**config.mk**
```make
export PLATFORM = asap7
export DESIGN_NAME = sequence_generator
export DESIGN_NICKNAME = d
export VERILOG_FILES = /design/src/rtl/sequence_generator.sv
export SDC_FILE = /design/constraint.sdc
export NUM_CORES = 1
export LEC_CHECK = 0
export BUFFER_PORTS_ARGS = -buffer_cell BUFx2_ASAP7_75t_R
export CORE_MARGIN = 0.75
export CORE_UTILIZATION = 55
export CORNER = BC
export DETAILED_ROUTE_END_ITERATION = 6
export MAX_ROUTING_LAYER = M5
export PLACE_DENSITY = 0.78
export SKIP_CTS_REPAIR_TIMING = 1
export SKIP_LAST_GASP = 1
export SLEW_MARGIN = 40
export SYNTH_ARGS = -nofsm -noshare
export SYNTH_HDL_FRONTEND = slang
export SYNTH_SLANG_ARGS = --single-unit
```
**constraint.sdc**
```tcl
# times in ps, capacitances in fF
create_clock -name clk -period 261 [get_ports clk]
set_input_delay 13.05 -clock clk [delete_from_list [all_inputs] [get_ports clk]]
set_output_delay 13.05 -clock clk [all_outputs]
set_load 2 [all_outputs]
```
**src/rtl/sequence_generator.sv**
```systemverilog
// Stimulus source for a button/x/y symbol detector: emits one of two fixed
// three-symbol sequences as SETUP / PRESS / GAP phases per symbol, then a done pulse.
module sequence_generator #(
  parameter logic [31:0] SETUP_CYCLES = 32'd0_010_000,
  parameter logic [31:0] PRESS_CYCLES = 32'd0_600_000,
  parameter logic [31:0] GAP_CYCLES   = 32'd0_100_000
) (
  input  logic clk,
  input  logic reset,
  input  logic start,
  input  logic sel,
  input  logic abort,
  output logic x,
  output logic y,
  output logic button,
  output logic busy,
  output logic done
);

  localparam logic [2:0] S_IDLE  = 3'd0;
  localparam logic [2:0] S_SETUP = 3'd1;
  localparam logic [2:0] S_PRESS = 3'd2;
  localparam logic [2:0] S_GAP   = 3'd3;
  localparam logic [2:0] S_DONE  = 3'd4;

  logic [2:0]  state_q, state_d;
  logic [1:0]  idx_q, idx_d;
  logic [31:0] cnt_q, cnt_d;
  logic        sel_q, sel_d;
  logic [1:0]  xy_q, xy_d;
  logic        button_q, button_d;
  logic        busy_q, busy_d;
  logic        done_q, done_d;
  logic        active;

  // Sequence A is (1,0),(1,0),(1,1); sequence B is (1,1) three times.
  function automatic logic [1:0] symbol(input logic s, input logic [1:0] i);
    return (s || (i == 2'd2)) ? 2'b11 : 2'b10;
  endfunction

  assign active = (state_q == S_SETUP) || (state_q == S_PRESS) || (state_q == S_GAP);

  always_comb begin
    state_d = state_q;
    idx_d   = idx_q;
    cnt_d   = cnt_q;
    sel_d   = sel_q;
    xy_d    = xy_q;

    case (state_q)
      S_IDLE: begin
        cnt_d = 32'd0;
        idx_d = 2'd0;
        xy_d  = 2'b00;
        if (start) begin
          sel_d   = sel;
          xy_d    = symbol(sel, 2'd0);
          state_d = S_SETUP;
        end
      end
      S_SETUP: begin
        if (cnt_q == SETUP_CYCLES - 32'd1) begin
          cnt_d   = 32'd0;
          state_d = S_PRESS;
        end else begin
          cnt_d = cnt_q + 32'd1;
        end
      end
      S_PRESS: begin
        if (cnt_q == PRESS_CYCLES - 32'd1) begin
          cnt_d   = 32'd0;
          state_d = S_GAP;
        end else begin
          cnt_d = cnt_q + 32'd1;
        end
      end
      S_GAP: begin
        if (cnt_q == GAP_CYCLES - 32'd1) begin
          cnt_d = 32'd0;
          if (idx_q == 2'd2) begin
            idx_d   = 2'd0;
            xy_d    = 2'b00;
            state_d = S_DONE;
          end else begin
            // x/y only move here, on entry to SETUP, so they are stable around every press.
            idx_d   = idx_q + 2'd1;
            xy_d    = symbol(sel_q, idx_q + 2'd1);
            state_d = S_SETUP;
          end
        end else begin
          cnt_d = cnt_q + 32'd1;
        end
      end
      S_DONE: begin
        cnt_d   = 32'd0;
        idx_d   = 2'd0;
        xy_d    = 2'b00;
        state_d = S_IDLE;
      end
      default: begin
        cnt_d   = 32'd0;
        idx_d   = 2'd0;
        xy_d    = 2'b00;
        state_d = S_IDLE;
      end
    endcase

    // Abort overrides whatever phase transition was due on this edge.
    if (abort && active) begin
      state_d = S_IDLE;
      cnt_d   = 32'd0;
      idx_d   = 2'd0;
      xy_d    = 2'b00;
    end

    button_d = (state_d == S_PRESS);
    busy_d   = (state_d == S_SETUP) || (state_d == S_PRESS) || (state_d == S_GAP);
    done_d   = (state_d == S_DONE);
  end

  always_ff @(posedge clk or posedge reset) begin
    if (reset) begin
      state_q  <= S_IDLE;
      idx_q    <= 2'd0;
      cnt_q    <= 32'd0;
      sel_q    <= 1'b0;
      xy_q     <= 2'b00;
      button_q <= 1'b0;
      busy_q   <= 1'b0;
      done_q   <= 1'b0;
    end else begin
      state_q  <= state_d;
      idx_q    <= idx_d;
      cnt_q    <= cnt_d;
      sel_q    <= sel_d;
      xy_q     <= xy_d;
      button_q <= button_d;
      busy_q   <= busy_d;
      done_q   <= done_d;
    end
  end

  assign x      = xy_q[1];
  assign y      = xy_q[0];
  assign button = button_q;
  assign busy   = busy_q;
  assign done   = done_q;

endmodule

```
Word level (Yosys, flattened, before mapping)
Index checks and enable logic that the tools add are counted. Widths: inputs -> output; s select.

Reductions and logical operators: 10. Add/subtract/negate cells: 2. Muxes and demuxes: 23. Equal/unequal tests: 14.

Operators with widths (count): $mux 32 (4); $pmux 32 s3 (1); $add 32x1->32 const B (1); $eq 32x14->1 const B (1); $eq 32x17->1 const B (1); $eq 32x20->1 const B (1); $mux 3 (6); $mux 2 (7); $eq 3x2->1 const B (4); $pmux 3 s4 (1); $eq 3x1->1 const B (2); $pmux 2 s3 (1); $logic_or 1x1->1 (5); $eq 2x2->1 const B (2); $pmux 2 s2 (1); $reduce_and 2->1 (2); $eq 3x3->1 const B (1); $logic_not 3->1 (1); $ne 3x1->1 const B (1); $add 2x1->2 const B (1); $mux 1 (2); $ne 2x1->1 const B (1); $reduce_or 2->1 (1); $logic_and 1x1->1 (1).

Bits of input ports: 5. Output and inout bits: 5. Bits in registers: 43. Logic and storage cells: 57.

Longest topological paths before layout
Gate-level depths: netlist of run 1.

Depth after elaboration: 8. Gate-level depth with buffers: 8. Mapped depth without buffers: 6.

Worst setup path before layout of run 1
No wires, ideal clock.

Kind: register -> register. Start point: register cnt_q[4]. End point: register cnt_q[30]. Library setup time: 14.8 ps. Arrival: 262.1 ps. Stages on the path, launching flop included: 8. Path buffers: 1. Path slack: -15.9 ps. Required time: 246.2 ps. Clock period less this slack: 276.9 ps. Path through: DFFASRHQNx1 > OR5x1 > OR5x1 > OR4x2 > BUFx6f > OR5x1 > NAND2x1 > AND3x2.

Cells in the longest elaborated chain, start to end: 4. Elaborated cells between the ends (all ways): 9. Classes of those cells: add/sub (1); eq/ne (3); mux (5).

Ends and longest elaborated chain: start, declared (line 28) `logic [31:0] cnt_q, cnt_d;`; start signal, assigned (line 134) `cnt_q <= cnt_d;`; $add 32x1->32, or another cell as far along (line 66, 74, 91); $mux 32 (on tied branches) (line 78, 62, 70); $pmux 32 s3 (*) (line 50) `case (state_q)`; $mux 32 (*) (line 109) `if (abort && active) begin`; named net cnt_d[30] (line 28).

Mark *: on every way through the listed nets, which the timed path passes. The rest lies on a longest branch. A chain may end at the register's enable or synchronous reset.

Final worst setup path of run 1
Start point: register cnt_q[0]. End point: register cnt_q[23].

Same word-level chain as after synthesis.

==> results of run 1 <==
==> per-layer routing <==
layer,GRT usage,up-vias
M7,-,-
M6,-,0
M5,0.0256,0
M4,0.0197,17
M3,0.169,126
M2,0.201,1298
M1,-,931
==> cell usage after synthesis, types with 5 or more instances <==
cell type,number
OR3x1,17
AND3x1,27
OR2x2,9
OR4x1,16
AND4x1,5
OA21x2,6
INVx1,20
OAI21x1,9
NAND2x1,30
AND2x2,9
OR5x1,11
DFFASRHQNx1,42
==> path summary, 6_finish.rpt <==
| check | start | end | slack [ps] | cells after the start |
|---|---|---|---|---|
| worst max-delay path | cnt_q[0] | cnt_q[23] | 4 | 7 |
| worst min-delay path | reset | cnt_q[1] | -3 | 3 |
| worst max register to register | cnt_q[0] | cnt_q[23] | 4 | 7 |
| worst min register to register | xy_q[0] | xy_q[0] | 40 | 1 |
| max in group asynchronous | reset | cnt_q[16] | 236 | 3 |
| min in group clk | abort | cnt_q[1] | 5 | 4 |
==> state kept, by name (all words and copies together) (netlist names) <==
register and flops:
xy_q 2, cnt_q 32, busy 1, idx_q 2
state_q 2, button 1, sel_q 1, done 1
==> power by group through the flow <==
stage	Clock, W	Sequential (W)	Combinational (W)
final	0.000149	0.000174	0.000144
after CTS	0.000152	0.000174	0.000140
after detailed placement	0	0.000179	0.000139
after floorplan	0	0.000179	0.000111
after global placement	0	0.000178	0.000138
after global routing	0.000159	0.000174	0.000151
==> final cells by class <==
class                      instances  area, sq um
inverter                          20        0.875
tap                               56         1.63
fill                             329         18.6
multi-input combinational        162         16.4
sequential                        42         15.9
tie                               42         1.84
clock buffer                       8        0.846
timing repair buffer              32         2.65
==> stage by stage <==
stage               hold WS (ps)  power [W]
floorplan                   14.9   0.000290
global placement            29.9   0.000317
detailed placement          30.8   0.000318
CTS                        -14.8   0.000465
global route                1.25   0.000484
finish                     -2.71   0.000467
==> logic make-up after synthesis <==
family	count (synthesis)	share of synthesized area
fa+ha+maj	1	0.00390
simple gates	132	0.370
flops	42	0.473
xor+xnor	5	0.0238
buf+inv	25	0.0390
compound gates	24	0.0892
other cells	1	0.00130
==> worst max-delay path, stage by stage (launching register included) <==
cell	delay (ps)
DFFASRHQNx1	47
OR5x1	37
OR5x1	37
OR4x2	41
BUFx3	22
OR4x1	30
NAND2x1	9
AND3x1	18
==> summary.txt, run 1 <==
Detailed routing
  – Via Count: 2372
  – Antenna Nets Post-Route: 0
  – DR WL M3: 280 um
  – Total wire length: 566 um
  – DRC viols: 0
  – Via/cell ratio: 6.55
  – Initial DRC count: 23
  – Wire per inst: 1.56 um
  – DRT M2 WL: 223 um
  – M4 WL: 47 um
  – Pre-Repair DR Iteration Count: 3
  – Uppermost routed layer: M5

STA
  – Worst-margin pin slew: 92.8 ps
  – Max Clk Rate: 3890 MHz
  – Fin Hold WS: -2.71 ps
  – Setup-failing EPs final: 0
  – Part of the cycle the worst path needs: 0.986
  – Clock skew: 3.85 ps
  – Slew Limit Headroom: 0.710
  – Crit path time final: 257 ps
  – Final setup margin: 3.73 ps
  – Sum Neg Setup Slack: 0 ps
  – Slew Limit Fails: 0
  – Final hold viol count: 10

Global routing
  – GRT Util Overall: 0.110
  – Gr ovfl total: 0
  – Vias in the first global route: 2141
  – First-pass GRT wire length: 946 um
  – Largest net degree at the start of global routing: 43

Synth
  – Post-Syn Area: 33.7 sq um
  – Syn avg cell area: 0.146 sq um
  – Synth top area share: 0.473
  – Synth Warn #: 1
  – Post-Synthesis Cells: 230
  – Library cells used by synthesis: 30
  – Ys async rst share: 1.00
  – Sequential-to-total area share from yosys stat: 0.473
  – Synth Flop Type: DFFASRHQNx1
  – Register bit count reported by yosys: 42
  – Yosys top cell by area: DFFASRHQNx1
  – Leading post-synthesis cells by cell area: DFFASRHQNx1 47%, NAND2x1 7.8%, AND3x1 7.0%, OR4x1 4.8%, OR3x1 4.4%

Place
  – Placer Congestion: 0.580
  – IO Port Bufs: 9
  – Final HPWL DP: 436 um
  – Setup WS pre-CTS: 2.95 ps
  – Area after DPL: 38.9 sq um
  – Placed instance count: 349

Die
  – Chip height: 9.33 um
  – Core area: 58.8 sq um
  – Rows: 28
  – Die width: 9.33 um
  – Ports: 10
  – Initial Util: 0.573
  – Die ar.: 87.0 sq um

Worst setup path
  – Arr. time, crit path: 284 ps
  – Worst-path maximum fanout: 8
  – Crit path capture type: flop
  – Crit start category: flop
  – CP required: 287 ps
  – Kind of critical path: flop to flop

CTS
  – Worst skew pair latency: 40 ps
  – Max clock buf depth: 2
  – Total CTS buffers: 5
  – CTS H-Tree Depth: 2
  – Clock slew at reported path FFs: 27 ps
  – CTS tree: built
  – CTS root buf: BUFx2
  – Sink Count: 42

Power
  – P_sw: 0.000165 W
  – Internal: 0.000302 W
  – Sequential share of power: 0.372
  – Clk pwr share: 0.320
  – Lkg Pwr: 19.6 nW
  – Power share of the combinational group: 0.308
  – PD cells: 11600 mW/mm^2
  – Maximum VDD drop: 0.00258 V
  – Switching Fraction: 0.353

Finish
  – Most frequent cells in the layout: 42 x DFFASRHQNx1, 42 x TIEHIx1, 30 x NAND2x1
  – Nets: 310
  – Fin util: 0.684
  – Design Area, Final: 40.2 sq um
  – Share of cells above drive strength 1: 0.248
  – Ant. Diodes: 0
  – Layout area overhead: 19.3%
  – Layout Cells excl Fill: 362

Status
  – Failing checks: hold timing
  – Status: finished, violations left

Job
  – Max-Cap Viols: 0

Hold path
  – Hold Crit Class: input pin to async pin
(Power assumes the default switching activity.)
==> run 2, diff against run 1 <==
--- a/config.mk
+++ b/config.mk
@@ -12,6 +12,7 @@
 export DETAILED_ROUTE_END_ITERATION = 6
 export MAX_ROUTING_LAYER = M5
 export PLACE_DENSITY = 0.78
+export RECOVER_POWER = 50
 export SKIP_CTS_REPAIR_TIMING = 1
 export SKIP_LAST_GASP = 1
 export SLEW_MARGIN = 40
==> summary.txt, run 2 (synthesized netlist as in run 1, its figures left out) <==
Worst setup path
  – Arr. time, crit path: 284 ps
  – Crit path capture type: flop
  – CP required: 288 ps
  – Kind of critical path: flop to flop
  – Worst-path maximum fanout: 8
  – Crit start category: flop

Finish
  – Fin util: 0.683
  – Ant. Diodes: 0
  – Most frequent cells in the layout: 42 x DFFASRHQNx1, 42 x TIEHIx1, 30 x NAND2x1
  – Layout area overhead: 19.3%
  – Max reg flops: 32
  – Top reg by flops: cnt_q
  – Share of cells above drive strength 1: 0.248
  – Nets: 310
  – Fillers: 330
  – Layout Cells excl Fill: 362

Job
  – Max-Cap Viols: 0

Place
  – Final HPWL DP: 436 um
  – Placed instance count: 349
  – IO Port Bufs: 9
  – Placer Congestion: 0.580

Power
  – Maximum VDD drop: 0.00258 V
  – PD cells: 11600 mW/mm^2
  – Lkg Pwr: 19.5 nW

Status
  – Status: complete, no violations

Detailed routing
  – Initial DRC count: 31
  – Total wire length: 565 um
  – Antenna Nets Post-Route: 0
  – Wire per inst: 1.56 um
  – Uppermost routed layer: M5
  – M4 WL: 47 um
  – DRC viols: 0
  – DR WL M3: 280 um
  – DRT M2 WL: 223 um
  – Pre-Repair DR Iteration Count: 3
  – Via Count: 2373
  – Via/cell ratio: 6.56

STA
  – Worst-margin pin slew: 130 ps
  – Setup-failing EPs final: 0
  – Slew Limit Fails: 0
  – Part of the cycle the worst path needs: 0.985
  – Max Clk Rate: 3890 MHz
  – Crit path time final: 257 ps
  – Slew Limit Headroom: 0.592
  – Final hold viol count: 0
  – Clock skew: 3.70 ps

Die
  – Die width: 9.33 um
  – Rows: 28
  – Chip height: 9.33 um
  – Ports: 10
  – Initial Util: 0.573
  – Die ar.: 87.0 sq um
  – Core area: 58.8 sq um

CTS
  – Clock slew at reported path FFs: 27 ps
  – CTS tree: built
  – CTS root buf: BUFx2
  – Total CTS buffers: 5
  – Max clock buf depth: 2
  – Sink Count: 42
  – Worst skew pair latency: 40 ps
  – CTS H-Tree Depth: 2

Global routing
  – Vias in the first global route: 2141
  – First-pass GRT wire length: 946 um
  – GRT Util Overall: 0.110
  – Gr ovfl total: 0
  – Largest net degree at the start of global routing: 43

Hold path
  – Hold Crit Class: input pin to flop
run 2: power by group:
part / internal [W] / total, W / switching [W]
combinational: 0.0000644 / 0.000144 / 0.0000792
sequential: 0.000164 / 0.000174 / 0.0000100
clock: 0.0000739 / 0.000149 / 0.0000756
total: 0.000302 / 0.000467 / 0.000165
run 2: path summary, 6_finish.rpt:
kind | start | to | slack (ps) | depth (start not counted)
min in group asynchronous | reset | cnt_q[1] | 9 | 3
max in group asynchronous | reset | cnt_q[16] | 221 | 3
worst max-delay path | cnt_q[0] | cnt_q[23] | 4 | 7
worst min-delay path | abort | cnt_q[1] | 5 | 4
worst min register to register | xy_q[0] | xy_q[0] | 40 | 1
worst max register to register | cnt_q[0] | cnt_q[23] | 4 | 7
run 2: final cells by class:
class / count / area [sq um] / area share
well taps: 56 / 1.63 / 0.0407
repair buffers: 32 / 2.64 / 0.0657
multi-input cells: 162 / 16.4 / 0.409
clock buffers: 8 / 0.846 / 0.0211
flip-flops and latches: 42 / 15.9 / 0.396
tie cells: 42 / 1.84 / 0.0457
inverters: 20 / 0.875 / 0.0218
run 2: worst max-delay path, stage by stage (launching register included):
cell	delay (ps)
DFFASRHQNx1	47
OR5x1	37
OR5x1	37
OR4x2	41
BUFx3	22
OR4x1	30
NAND2x1	9
AND3x1	18
run 2: per-stage QoR:
step	total power (W)	setup WS (ps)	instance area [sq um]	hold WS, ps	TNS (ps)
after floorplan	0.000290	-15.6	35.5	14.9	-72.1
after global placement	0.000317	6.91	38.9	29.9	0
after detailed placement	0.000318	2.95	38.9	30.8	0
after CTS	0.000465	-1.09	39.8	-14.8	-1.95
after global routing	0.000484	-0.468	40.2	2.26	-0.503
final	0.000467	3.96	40.2	4.57	0
run 2: per-layer routing:
metal / up-vias / GRT usage
M3: 126 / 0.169
M4: 17 / 0.0197
M7: - / -
M6: 0 / -
M2: 1299 / 0.201
M5: 0 / 0.0256
M1: 931 / -
==> run 3, diff against run 2 <==
--- a/config.mk
+++ b/config.mk
@@ -7,11 +7,11 @@
 export LEC_CHECK = 0
 export BUFFER_PORTS_ARGS = -buffer_cell BUFx2_ASAP7_75t_R
 export CORE_MARGIN = 0.75
-export CORE_UTILIZATION = 55
+export CORE_UTILIZATION = 35
 export CORNER = BC
 export DETAILED_ROUTE_END_ITERATION = 6
 export MAX_ROUTING_LAYER = M5
-export PLACE_DENSITY = 0.78
+export PLACE_DENSITY = 0.55
 export RECOVER_POWER = 50
 export SKIP_CTS_REPAIR_TIMING = 1
 export SKIP_LAST_GASP = 1
==> summary.txt, run 3 (synthesized netlist as in run 1, its figures left out) <==
Detailed routing
  – Via/cell ratio: 6.50
  – Via Count: 2475
  – M4 WL: 32 um
  – Wire per inst: 1.64 um
  – Initial DRC count: 45
  – Pre-Repair DR Iteration Count: 3
  – DR WL M3: 294 um
  – Antenna Nets Post-Route: 0
  – DRT M2 WL: 283 um
  – Uppermost routed layer: M5
  – Total wire length: 623 um
  – DRC viols: 0

Job
  – Max-Cap Viols: 0

Worst setup path
  – Crit start category: flop
  – Kind of critical path: flop to flop
  – Reg2reg path depth: 6
  – Arr. time, crit path: 286 ps
  – Worst-path maximum fanout: 6
  – R2R setup slack: 3 ps
  – Reg2Reg Capture Point: cnt_q[20]
  – Crit path capture type: flop
  – CP required: 290 ps
  – Reg-to-reg startpoint: cnt_q[4]
  – Worst Setup EP: cnt_q[20]
  – CP Launch Point: cnt_q[4]

Die
  – Core area: 95.0 sq um
  – Initial Util: 0.355
  – Die ar.: 128 sq um
  – Ports: 10
  – Chip height: 11.3 um
  – Die width: 11.3 um
  – Rows: 36

CTS
  – Worst skew pair latency: 41 ps
  – Clock slew at reported path FFs: 30 ps
  – CTS H-Tree Depth: 2
  – Sink Count: 42
  – CTS root buf: BUFx2
  – CTS tree: built
  – Max clock buf depth: 2
  – Total CTS buffers: 5

Global routing
  – GRT Util Overall: 0.0810
  – Gr ovfl total: 0
  – Vias in the first global route: 2120
  – First-pass GRT wire length: 1.01 mm
  – Largest net degree at the start of global routing: 43

Status
  – Status: complete, no violations

Finish
  – Design Area, Final: 41.1 sq um
  – Max reg flops: 32
  – Layout area overhead: 21.9%
  – Nets: 313
  – Ant. Diodes: 0
  – Top reg by flops: cnt_q
  – Share of cells above drive strength 1: 0.252
  – Most frequent cells in the layout: 42 x DFFASRHQNx1, 42 x TIEHIx1, 30 x NAND2x1
  – Fin util: 0.432

STA
  – Part of the cycle the worst path needs: 0.987
  – Worst-margin pin slew: 137 ps
  – Setup-failing EPs final: 0
  – Clock skew: 4.18 ps
  – RSZ-0062 raised after global routing: true
  – Fin Hold WS: 1.98 ps
  – Slew Limit Fails: 0
  – Max Clk Rate: 3880 MHz
  – Crit path time final: 258 ps
  – Slew Limit Headroom: 0.573
  – Final hold viol count: 0

Place
  – Area after DPL: 39.7 sq um
  – Final HPWL DP: 445 um
  – IO Port Bufs: 9
  – Placer Congestion: 0.607

Hold path
  – Hold Crit Class: input pin to flop

Power
  – PD cells: 11700 mW/mm^2
  – Maximum VDD drop: 0.00338 V
  – Lkg Pwr: 20.1 nW
==> run 3: cell count changes in the layout (fill, tap and decap cells not counted) <==
| cell | change |
|---|---|
| BUFx3 | -1 |
| BUFx6f | +3 |
| INVx4 | +1 |
| BUFx4f | -1 |
| OR4x1 | +1 |
==> run 3: worst min-delay path by stage <==
stage                      from        to  slack, ps  cells after the start
after floorplan             sel   xy_q[0]         15                      2
after global placement      sel   xy_q[0]         30                      3
after detailed placement    sel   xy_q[0]         30                      3
after CTS                   sel   xy_q[0]        -16                      3
after global routing      abort  cnt_q[1]          1                      4
final                     abort  cnt_q[1]          2                      4
==> run 3: report_power, final <==
part | switching [W] | leakage, nW | total, W | internal (W)
sequential | 0.00000955 | 4.24 | 0.000173 | 0.000164
clock | 0.0000833 | 0.663 | 0.000155 | 0.0000718
combinational | 0.0000818 | 15.2 | 0.000151 | 0.0000690
==> run 3: routing by layer <==
layer  vias up  global-route usage
M7           -                   -
M6           0                   -
M5           0              0.0167
M4          16              0.0148
M3          90               0.117
M2        1429               0.158
M1         940                   -
==> run 3: metrics by stage <==
stage                     std cells  total power, W  setup slack, ps  TNS, ps
after floorplan                 271        0.000290            -15.6    -72.1
after global placement          367        0.000328            -1.71    -3.07
after detailed placement        367        0.000328            -3.78    -7.79
after CTS                       375        0.000480            -10.3    -45.7
after global routing            381        0.000497            -2.37    -5.90
final                           381        0.000479             3.46        0
==> run 3: critical path, cell delays in order, from the launching register on <==
cell and delay, ps:
DFFASRHQNx1 47, OR5x1 37, OR5x1 41, OR4x2 42, OR5x1 40, XNOR2x2 24
AND2x2 14
==> run 3: layout make-up <==
cell class                      instances  area [sq um]
Tie cell                               42          1.84
Sequential cell                        42          15.9
Tap cell                               72          2.10
Timing Repair Buffer                   34          2.95
Clock buffer                            7         0.773
Multi-Input combinational cell        163          16.5
Inverter                               20         0.875
Clock inverter                          1        0.0875
Fill cell                             505          53.9
